===== src/rtl/stack_arbiter_ctrl.sv =====
`default_nettype none
// ============================================================================
// Module   : stack_arbiter_ctrl
// Purpose  : Shares one LIFO store between two requesters (r0 = call/return,
//            r1 = interrupt/exception context). Fixed priority r1 over r0.
//            Occupancy is pre-checked before each 1..4 word burst, and the
//            store strobes are driven one word per cycle. Pop data is
//            returned in LIFO order, and a sticky fault is raised when the
//            store flags disagree with the controller's view.
// Ports    : clock, reset         - clock and synchronous active-high reset
//            rN_req/op/len/wdata  - requester N burst request (N = 0, 1)
//            rN_gnt/word/rvalid/rdata/done/err - requester N burst responses
//            stk_push/pop/din     - store strobes and write data
//            stk_dout/full/empty  - store read data (registered) and flags
//            count, fault         - occupancy and sticky flag-mismatch
// Revision : 1.0 - initial release
// ============================================================================
module stack_arbiter_ctrl #(
  parameter int WIDTH = 32,
  parameter int DEPTH = 32,
  parameter int CNT_W = 6
) (
  input  logic             clock,
  input  logic             reset,
  input  logic             r0_req,
  input  logic             r0_op,
  input  logic [1:0]       r0_len,
  input  logic [WIDTH-1:0] r0_wdata,
  output logic             r0_gnt,
  output logic             r0_word,
  output logic             r0_rvalid,
  output logic [WIDTH-1:0] r0_rdata,
  output logic             r0_done,
  output logic             r0_err,
  input  logic             r1_req,
  input  logic             r1_op,
  input  logic [1:0]       r1_len,
  input  logic [WIDTH-1:0] r1_wdata,
  output logic             r1_gnt,
  output logic             r1_word,
  output logic             r1_rvalid,
  output logic [WIDTH-1:0] r1_rdata,
  output logic             r1_done,
  output logic             r1_err,
  output logic             stk_push,
  output logic             stk_pop,
  output logic [WIDTH-1:0] stk_din,
  input  logic [WIDTH-1:0] stk_dout,
  input  logic             stk_full,
  input  logic             stk_empty,
  output logic [CNT_W-1:0] count,
  output logic             fault
);

  localparam logic [2:0] c_IDLE = 3'd0;
  localparam logic [2:0] c_PUSH = 3'd1;
  localparam logic [2:0] c_POP  = 3'd2;
  localparam logic [2:0] c_LAST = 3'd3;
  localparam logic [2:0] c_DONE = 3'd4;
  localparam logic [2:0] c_ERR  = 3'd5;

  logic [2:0]       state_q, state_d;
  logic             sel_q, sel_d;      // 1: requester 1 owns the burst
  logic [1:0]       beats_q, beats_d;  // words remaining minus one
  logic [CNT_W-1:0] count_q, count_d;
  logic             fault_q, fault_d;
  logic             rvalid_q;          // a pop was issued last cycle

  logic             w_sel;
  logic             w_op;
  logic [1:0]       w_len;
  logic [CNT_W:0]   w_n;
  logic             w_push_ok;
  logic             w_pop_ok;
  logic             w_push;
  logic             w_pop;
  logic             w_done;

  // Winner of arbitration: r1 has priority whenever it is requesting.
  assign w_sel = r1_req;
  assign w_op  = w_sel ? r1_op  : r0_op;
  assign w_len = w_sel ? r1_len : r0_len;
  assign w_n   = {{(CNT_W - 1){1'b0}}, w_len} + (CNT_W + 1)'(1);

  // One extra bit so count + N cannot overflow during the capacity check.
  assign w_push_ok = ({1'b0, count_q} + w_n) <= (CNT_W + 1)'(DEPTH);
  assign w_pop_ok  = {1'b0, count_q} >= w_n;

  assign w_push = (state_q == c_PUSH);
  assign w_pop  = (state_q == c_POP);
  assign w_done = (state_q == c_DONE) || (state_q == c_LAST) || (state_q == c_ERR);

  always_comb begin
    state_d = state_q;
    sel_d   = sel_q;
    beats_d = beats_q;
    count_d = count_q;
    case (state_q)
      c_IDLE: begin
        if (r0_req || r1_req) begin
          sel_d   = w_sel;
          beats_d = w_len;
          if (w_op) state_d = w_pop_ok  ? c_POP  : c_ERR;
          else      state_d = w_push_ok ? c_PUSH : c_ERR;
        end
      end
      c_PUSH: begin
        count_d = count_q + 1'b1;
        if (beats_q == 2'd0) state_d = c_DONE;
        else                 beats_d = beats_q - 1'b1;
      end
      c_POP: begin
        count_d = count_q - 1'b1;
        if (beats_q == 2'd0) state_d = c_LAST;
        else                 beats_d = beats_q - 1'b1;
      end
      default: state_d = c_IDLE;  // LAST, DONE, ERR and any illegal code
    endcase
  end

  // Sticky: store disagrees with an issued strobe, or claims room while the
  // controller believes it is full.
  assign fault_d = fault_q
                 | (w_push & stk_full)
                 | (w_pop  & stk_empty)
                 | ((state_q == c_IDLE) && (count_q == CNT_W'(DEPTH)) && !stk_full);

  always_ff @(posedge clock) begin
    if (reset) begin
      state_q  <= c_IDLE;
      sel_q    <= 1'b0;
      beats_q  <= 2'd0;
      count_q  <= '0;
      fault_q  <= 1'b0;
      rvalid_q <= 1'b0;
    end else begin
      state_q  <= state_d;
      sel_q    <= sel_d;
      beats_q  <= beats_d;
      count_q  <= count_d;
      fault_q  <= fault_d;
      rvalid_q <= w_pop;
    end
  end

  // Store read data is registered, so rvalid trails each pop strobe by one.
  assign stk_push  = w_push;
  assign stk_pop   = w_pop;
  assign stk_din   = w_push ? (sel_q ? r1_wdata : r0_wdata) : '0;

  assign r0_gnt    = (w_push | w_pop) & ~sel_q;
  assign r1_gnt    = (w_push | w_pop) &  sel_q;
  assign r0_word   = w_push & ~sel_q;
  assign r1_word   = w_push &  sel_q;
  assign r0_rvalid = rvalid_q & ~sel_q;
  assign r1_rvalid = rvalid_q &  sel_q;
  assign r0_rdata  = r0_rvalid ? stk_dout : '0;
  assign r1_rdata  = r1_rvalid ? stk_dout : '0;
  assign r0_done   = w_done & ~sel_q;
  assign r1_done   = w_done &  sel_q;
  assign r0_err    = (state_q == c_ERR) & ~sel_q;
  assign r1_err    = (state_q == c_ERR) &  sel_q;

  assign count     = count_q;
  assign fault     = fault_q;

endmodule
`default_nettype wire


===== config.mk =====
export PLATFORM = asap7
export DESIGN_NAME = stack_arbiter_ctrl
export DESIGN_NICKNAME = d
export VERILOG_FILES = /design/src/rtl/stack_arbiter_ctrl.sv
export SDC_FILE = /design/constraint.sdc
export NUM_CORES = 1
export LEC_CHECK = 0
export BUFFER_PORTS_ARGS = -buffer_cell BUFx4_ASAP7_75t_R
export CAP_MARGIN = 20
export CORE_ASPECT_RATIO = 1.1
export CORE_UTILIZATION = 40
export CORNER = TC
export CTS_CLUSTER_SIZE = 30
export DETAILED_ROUTE_END_ITERATION = 7
export GPL_TIMING_DRIVEN = 0
export HOLD_SLACK_MARGIN = 2.0
export PLACE_DENSITY = 0.88
export SYNTH_ARGS = -nofsm -noshare
export SYNTH_HDL_FRONTEND = slang
export SYNTH_SLANG_ARGS = --single-unit

===== constraint.sdc =====
# times in ps, capacitances in fF
create_clock -name clock -period 625 [get_ports clock]
set_input_delay 187.5 -clock clock [delete_from_list [all_inputs] [get_ports clock]]
set_output_delay 187.5 -clock clock [all_outputs]
set_load 2 [all_outputs]

Yosys cells after proc, flatten, opt, wreduce, memory -nomap -nowiden

Cells that the tools add are included.

Equality and inequality tests: 10
Bitwise gates (word level): 17
Add/sub/neg operators: 5
Mux-type cells: 17
Reductions and logical operators: 14
$lt $le $gt $ge: 2

Operators by type and width:

| operator            | number |
|---|---|
| $mux 32             | 4 |
| $mux 3              | 6 |
| $and 1x1->1         | 12 |
| $pmux 6 s2          | 1 |
| $pmux 3 s3          | 1 |
| $add 6x3->7         | 1 |
| $le 7x6->1 const B  | 1 |
| $add 6x1->6 const B | 1 |
| $eq 3x2->1 const B  | 2 |
| $eq 3x3->1 const B  | 2 |
| $eq 6x6->1 const B  | 1 |
| $ge 6x3->1          | 1 |
| $mux 2              | 3 |
| $reduce_and 3->1    | 2 |
| $sub 6x1->6 const B | 1 |
| $ne 2x1->1 const B  | 2 |
| $ne 2x2->1 const B  | 2 |
| $or 1x1->1          | 4 |
| $pmux 2 s2          | 1 |
| $reduce_bool 2->1   | 2 |
| $add 2x1->3 const B | 1 |
| $eq 3x1->1 const B  | 1 |
| $logic_not 3->1     | 1 |
| $logic_or 1x1->1    | 3 |
| other kinds (8)     | 9 |

Flip-flop bits (word level): 14
Word-level logic and storage cells: 71
Output and inout bits: 115
Input port bits: 108

Depth between registers and ports, before layout

Gate-level depths: netlist of run 1.

Depth after elaboration: 8
Mapped depth: 10
Mapped depth without buffers: 9

Least setup slack after synthesis of run 1

OpenSTA, ideal clock, no wires.

Path kind: input -> output
From: in r0_wdata[0]
To: out stk_din[0]
Buffers on the path: 0
Data arrival time: 245.2 ps
Slack: 192.3 ps
Data required time: 437.5 ps
Stages on the path: 3
Path through: AND2x2 > AO21x1 > AND2x2

Cells in the longest elaborated chain, start to end: 2

Ends and longest elaborated chain:

| element              | RTL line | RTL |
|---|---|---|
| start: declaration   | 28       | `input logic [WIDTH-1:0] r0_wdata,` |
| $mux 32 (2 in a row) | 149      | `assign stk_din = w_push ? (sel_q ? r1_wdata : r0_wdata) : '0;` |
| end: declaration     | 47       | `output logic [WIDTH-1:0] stk_din,` |

Every way passes these cells.

Final worst setup path of run 1

From: in r0_wdata[2]
To: out stk_din[2]

The elaborated chain is that of the path after synthesis.

==> metrics.txt, run 1 <==
Slew @ Worst Pin=68.31 ps; Core ar.=76.84 um^2; post-synth top area cell=AND2x2; n_diodes=0; clock root cell=BUFx2; total power=between 300 and 400 uW; area of the multi-input gates=roughly 24 um^2; register area share after synthesis=13.01%; CP max FO=1; Max Cap Viol=0; cell count after placement=606; Reg area=4.082 um^2; slew margin rel.=78.65%; Vias/cell=6.085; type of the worst min-delay path=register to register; IO Pins=around 220; CTS tree=done; Worst EP required=438 ps; Cell variety after synth=29; FP Rows=34; Seq cells post-synth=14; crit share post-route=approximately 77%; Die Ht=11.29 um; die width=about 10 um; nature of the critical path endpoint=primary output; nets@finish=653; top-count cell post-synth=AND2x2; final slew viol count=0; Total Wirelength=between 1 and 1.5 mm; ys flop type=DFFHQNx1; Synth warnings=1; Initial DRC Count=74; fillers=461; unrepaired setup endpoints after global routing=false; synth cell count leaders=AND2x2 (110), AND3x1 (41), AO21x1 (41); synthesized area=31.38 um^2; top post-synthesis cells by area=AND2x2 (31%), DFFHQNx1 (13%), AND3x1 (11%), AO21x1 (11%), BUFx2 (5.6%); hold_buf cts=0; CTS Sinks=14; fin crit period=483.7 ps; Async S/R FF share, synth=0%; outcome=completed; Routed Antenna Nets=0; Peak Freq=2067 MHz; Peak VDD IR=2.024 mV; I/O Buffers=222; Total GRT Usage=11.45%; # Post-CTS Setup Buffers=0; vias in the first global route=3468; final setup fails=0; H-tree depth=1; Mapped Cells=roughly 320; maximum number of pins on one net before global-route repair=11; Finished Layout Cells=610; clk buf depth=2; number of CTS-inserted buffers=3; DP HPWL=1.029 mm; CTS resizes=0; cell leakage power=0.07024 uW; Startpoint Class=input port; Worst Clk Skew=3.421 ps; P per Cell Area=between 6000 and 7000 mW/mm^2; Reg clk slew, reported paths=27 ps; first-pass GRT wire length=approximately 1.8 mm; Remaining DRCs=0; final setup TNS=0 ps; syn nets=426; post-DR wirelength/cell=about 1.9 um; gpl congestion=0.5697; DRT Pass-1 Iters=3; Die ar.=117.9 um^2; area grow syn2layout=79.60%; Starting Density=40.83%; Vias=3712; Critical Setup Path Class=input port to primary output; Final Hold Viols=0; area share of the largest cell type after synthesis=30.67%; share of layout cells above drive strength 1=72.14%; syn_area_per_cell=0.09929 um^2; Clock Latency Late Sink=44 ps; Overflow after GRT=0; CP arrival=296 ps
[metal layers]
| layer | vias to the layer above | wire, um | track usage, % |
|---|---|---|---|
| M6 | 0 | 0 | 0 |
| M4 | 123 | 180 | 4.791 |
| M5 | 0 | 93 | 4.335 |
| M2 | 1765 | 381 | 24.77 |
| M3 | 326 | 503 | 22.06 |
| M7 | - | 0 | 0 |
| M1 | 1498 | - | - |
[logic make-up after synthesis]
kind of cell / count (synthesis) / share of synthesized area, %
adder cells (fa/ha/maj): 2 / 1.301
flip-flops: 14 / 13.01
AO/OA/AOI/OAI: 71 / 22.91
XOR/XNOR: 5 / 2.602
AND/OR/NAND/NOR: 177 / 50.23
buffers and inverters: 47 / 9.944
[final cells by class]
class                   count  share of cell area (%)
repair buffers            222                   40.21
well taps                  68                   3.519
plain buffers              29                   4.140
flip-flops and latches     14                   7.245
inverters                  18                   1.397
multi-input cells         255                   42.90
clock buffers               4                  0.5951
[registers in the layout, summed over array words and instances, names as in the netlist]
name      flops
rvalid_q      1
count         6
state_q       3
beats_q       2
sel_q         1
fault         1
[power by group]
group          internal (uW)  switching, uW  total [uW]
clock                   7.86           9.28        17.1
combinational            153            125         277
sequential              40.7           6.21        46.9
[worst max-delay path, cell delays in order]
cell	delay [ps]
BUFx4	22
AND2x2	19
AO21x1	21
AND2x2	19
BUFx4	27
[cells in the final DEF, fill, tap and decap left out, types with 2 or more instances in the layout]
cell type,synthesis,final
AND2x2,110,110
AND3x1,41,41
AND4x1,4,4
AO21x1,41,41
AO32x1,3,3
AOI21x1,5,5
BUFx2,24,27
BUFx3,2,2
BUFx4,0,222
BUFx4f,1,2
BUFx6f,2,2
DFFHQNx1,14,14
FAx1,2,2
INVx1,18,18
NAND2x1,8,8
NOR2x1,3,3
OA211x2,6,6
OA21x2,11,11
OA221x2,2,2
OAI21x1,2,2
OR2x2,2,2
OR3x1,3,3
OR4x1,2,2
XNOR2x2,4,4
[final timing paths]
kind,startpoint,to,slack (ps),depth (start not counted)
setup / recovery,r0_wdata[2],stk_din[2],141,5
hold / removal,beats_q[1],beats_q[1],78,2
setup reg to reg,state_q[2],count[4],268,10
hold reg to reg,beats_q[1],beats_q[1],78,2
[per-stage QoR]
stage,hold WS [ps],setup WS (ps),utilization (%),instance area [um^2]
2_1_floorplan,76.00,192.3,-,31.38
3_3_place_gp,78.26,142.6,72.90,56.02
3_5_place_dp,79.06,141.2,72.90,56.02
4_1_cts,78.62,141.1,73.34,56.35
5_1_grt,80.17,133.0,73.34,56.35
6_report,78.35,141.3,73.34,56.35
No activity file was read; power rests on OpenSTA's default activity.
==> inputs of run 2 (changes only) <==
Settings changed: CORE_UTILIZATION 40 to 36, PLACE_DENSITY 0.88 to 0.84.
Clock period 625 ps to 440 ps, I/O delays scaled along.
==> metrics.txt, run 2 (synthesis gave the netlist of run 1 again) <==
Peak Freq=2349 MHz; FP Rows=35; Clock Latency Late Sink=44 ps; final setup fails=0; clock root cell=BUFx2; IO Pins=223; area of the multi-input gates=24.17 um^2; CP max FO=10; hold_buf cts=0; crit share post-route=a little over nine tenths; gpl congestion=0.5764; # Post-CTS Setup Buffers=0; slew margin rel.=about four fifths; Peak VDD IR=2.372 mV; I/O Buffers=222; maximum number of pins on one net before global-route repair=11; clk buf depth=2; Critical Setup Path Class=register to primary output; post-DR wirelength/cell=just under 2 um; area grow syn2layout=79.79%; H-tree depth=1; Startpoint Class=register; P per Cell Area=approximately 8600 mW/mm^2; hold slack=79.99 ps; Overflow after GRT=0; CTS resizes=0; Largest register FFs=6; Max Cap Viol=0; Reg clk slew, reported paths=28 ps; DRT Pass-1 Iters=4; Worst Clk Skew=3.394 ps; number of CTS-inserted buffers=3; type of the worst min-delay path=register to register; Initial DRC Count=80; n_diodes=0; CTS tree=done; CP arrival=slightly below 300 ps; Finished Layout Cells=612; Vias=3761; cell count after placement=608; Vias/cell=between 6 and 7; total power=485.4 uW; most frequent cells in the layout=BUFx4 (222), AND2x2 (110), AND3x1 (41), AO21x1 (41), BUFx2 (27); Starting Density=37.49%; Routed Antenna Nets=0; vias in the first global route=3383; unrepaired setup endpoints after global routing=false; Core ar.=83.69 um^2; final setup TNS=0 ps; Final Hold Viols=0; Slew @ Worst Pin=66.81 ps; first-pass GRT wire length=roughly 1.8 mm; Worst EP required=308 ps; nets@finish=653; commonest non-fill, non-tap cell in the layout=BUFx4; CTS Sinks=14; fin crit period=425.8 ps; DP HPWL=1.046 mm; Remaining DRCs=0; Total GRT Usage=10.72%; final slew viol count=0; fillers=490; Reg area=around 4 um^2; die width=10.90 um; share of layout cells above drive strength 1=between 70% and 80%; Die ar.=128.5 um^2; outcome=completed; nature of the critical path endpoint=primary output; Die Ht=11.79 um; Total Wirelength=1.183 mm; cell leakage power=0.07024 uW
==> run 2: cell counts in the layout (fill, tap and decap cells not counted) <==
No cell type changed its count.
==> run 2: area by class of cell <==
cell class              instances  area share [%]
multi-input cells             255           42.85
plain buffers                  29           4.135
repair buffers                222           40.17
well taps                      70           3.619
clock buffers                   4          0.5945
inverters                      18           1.396
flip-flops and latches         14           7.237
==> run 2: final timing paths <==
| kind | from | end | slack, ps | cells after the start |
|---|---|---|---|---|
| setup / recovery | state_q[0] | r1_word | 14 | 7 |
| hold reg to reg | beats_q[1] | beats_q[1] | 80 | 2 |
| setup reg to reg | state_q[2] | count[4] | 75 | 10 |
| hold / removal | beats_q[1] | beats_q[1] | 80 | 2 |
==> run 2: worst max-delay path, cell delays in order (launching register included) <==
cell and delay (ps):
DFFHQNx1 55, BUFx4f 26, INVx1 16, AND3x1 30, BUFx2 35, BUFx2 37, AND2x2 25, BUFx4 24
==> run 2: where the power goes <==
group / internal [uW] / switching [uW]
clock network: 11.2 / 13.1
logic: 217 / 177
registers: 57.8 / 8.95
==> run 2: layer usage <==
metal	routed length, um	vias up	global-route usage [%]
M7	0	-	0
M6	0	0	0
M5	101	2	4.179
M4	167	133	5.344
M3	501	330	20.45
M2	412	1798	22.50
M1	-	1498	-
==> run 2: per-stage QoR <==
step	setup WS (ps)	utilization (%)	instance area, um^2
floorplan	98.28	-	31.38
global placement	68.25	67.00	56.07
detailed placement	67.09	67.00	56.07
CTS	14.63	67.40	56.41
global route	4.566	67.40	56.41
finish	14.24	67.40	56.41
==> inputs of run 3 (changes only) <==
Settings changed: RECOVER_POWER from default to 100.
==> metrics.txt, run 3 (synthesis gave the netlist of run 1 again) <==
outcome=completed; area grow syn2layout=79.23%; IO Pins=223; Max Cap Viol=0; Worst Clk Skew=3.073 ps; die width=10.90 um; Largest register FFs=6; commonest non-fill, non-tap cell in the layout=BUFx4; Worst EP required=308 ps; cell leakage power=0.06970 uW; Starting Density=around 37%; # Post-CTS Setup Buffers=0; final setup fails=0; clk buf depth=2; Peak VDD IR=2.358 mV; maximum number of pins on one net before global-route repair=11; post-route setup slack=~14 ps; nature of the critical path endpoint=primary output; gpl congestion=0.5764; Reg clk slew, reported paths=about 28 ps; clock root cell=BUFx2; CP arrival=between 200 and 300 ps; CTS Sinks=14; Total GRT Usage=10.72%; Final Hold Viols=0; number of CTS-inserted buffers=3; first-pass GRT wire length=1.778 mm; crit share post-route=96.78%; slew margin rel.=approximately four fifths; Overflow after GRT=0; Clock Latency Late Sink=44 ps; area of the multi-input gates=24.17 um^2; most frequent cells in the layout=BUFx4 (222), AND2x2 (110), AND3x1 (41), AO21x1 (41), BUFx2 (31); Critical Setup Path Class=register to primary output; Vias/cell=~6.1; Peak Freq=2348 MHz; CP max FO=10; Total Wirelength=between 1 and 1.5 mm; fillers=roughly 500; final setup TNS=0 ps; vias in the first global route=around 3400; I/O Buffers=222; unrepaired setup endpoints after global routing=false; Startpoint Class=register; Vias=about 3800; H-tree depth=1; CTS tree=done; share of layout cells above drive strength 1=between 70% and 80%; P per Cell Area=8556 mW/mm^2; n_diodes=0; Die Ht=roughly 12 um; Die ar.=128.5 um^2; fin crit period=between 400 and 500 ps; DRT Pass-1 Iters=4; nets@finish=653; Remaining DRCs=0; Slew @ Worst Pin=69.53 ps; DP HPWL=1.046 mm; hold slack=80.04 ps; final slew viol count=0; Core ar.=83.69 um^2; CTS resizes=0; Routed Antenna Nets=0; hold_buf cts=0; pre-CTS setup slack=67.09 ps; type of the worst min-delay path=register to register; Initial DRC Count=between 80 and 90; FP Rows=35; post-DR wirelength/cell=1.926 um; Reg area=approximately 4.1 um^2
run 3: per-stage QoR:
step / cell area [um^2] / util (%) / power [uW] / cells
after global routing: 56.24 / 67.20 / 500.6 / 612
after CTS: 56.41 / 67.40 / 487.1 / 612
after detailed placement: 56.07 / 67.00 / 463.9 / 608
after floorplan: 31.38 / - / 338.4 / 316
final: 56.24 / 67.20 / 481.1 / 612
after global placement: 56.07 / 67.00 / 460.2 / 608
run 3: path summary, 6_finish.rpt:
check             cells after the start         end       start  slack, ps
setup / recovery                      7     r1_word  state_q[0]         14
hold / removal                        2  beats_q[1]  beats_q[1]         80
setup reg to reg                     10    count[4]  state_q[1]         61
hold reg to reg                       2  beats_q[1]  beats_q[1]         80
run 3: area by class of cell:
class | instances | share of cell area (%)
inverters | 18 | 1.400
multi-input cells | 255 | 42.99
flip-flops and latches | 14 | 7.260
repair buffers | 222 | 40.29
well taps | 70 | 3.630
clock buffers | 4 | 0.5963
plain buffers | 29 | 3.837
run 3: per-layer routing:
metal,vias to the layer above,wire length [um],global-route usage (%)
M1,1499,-,-
M2,1795,408,22.50
M3,328,499,20.45
M4,133,170,5.344
M5,2,101,4.179
M6,0,0,0
M7,-,0,0
run 3: power breakdown:
part	switching, uW	internal [uW]
clock network	13.1	11.2
registers	8.74	57.8
logic	177	214
run 3: worst max-delay path: stages (launching register included):
cell	delay, ps
DFFHQNx1	55
BUFx4f	26
INVx1	16
AND3x1	30
BUFx2	35
BUFx2	37
AND2x2	25
BUFx4	24
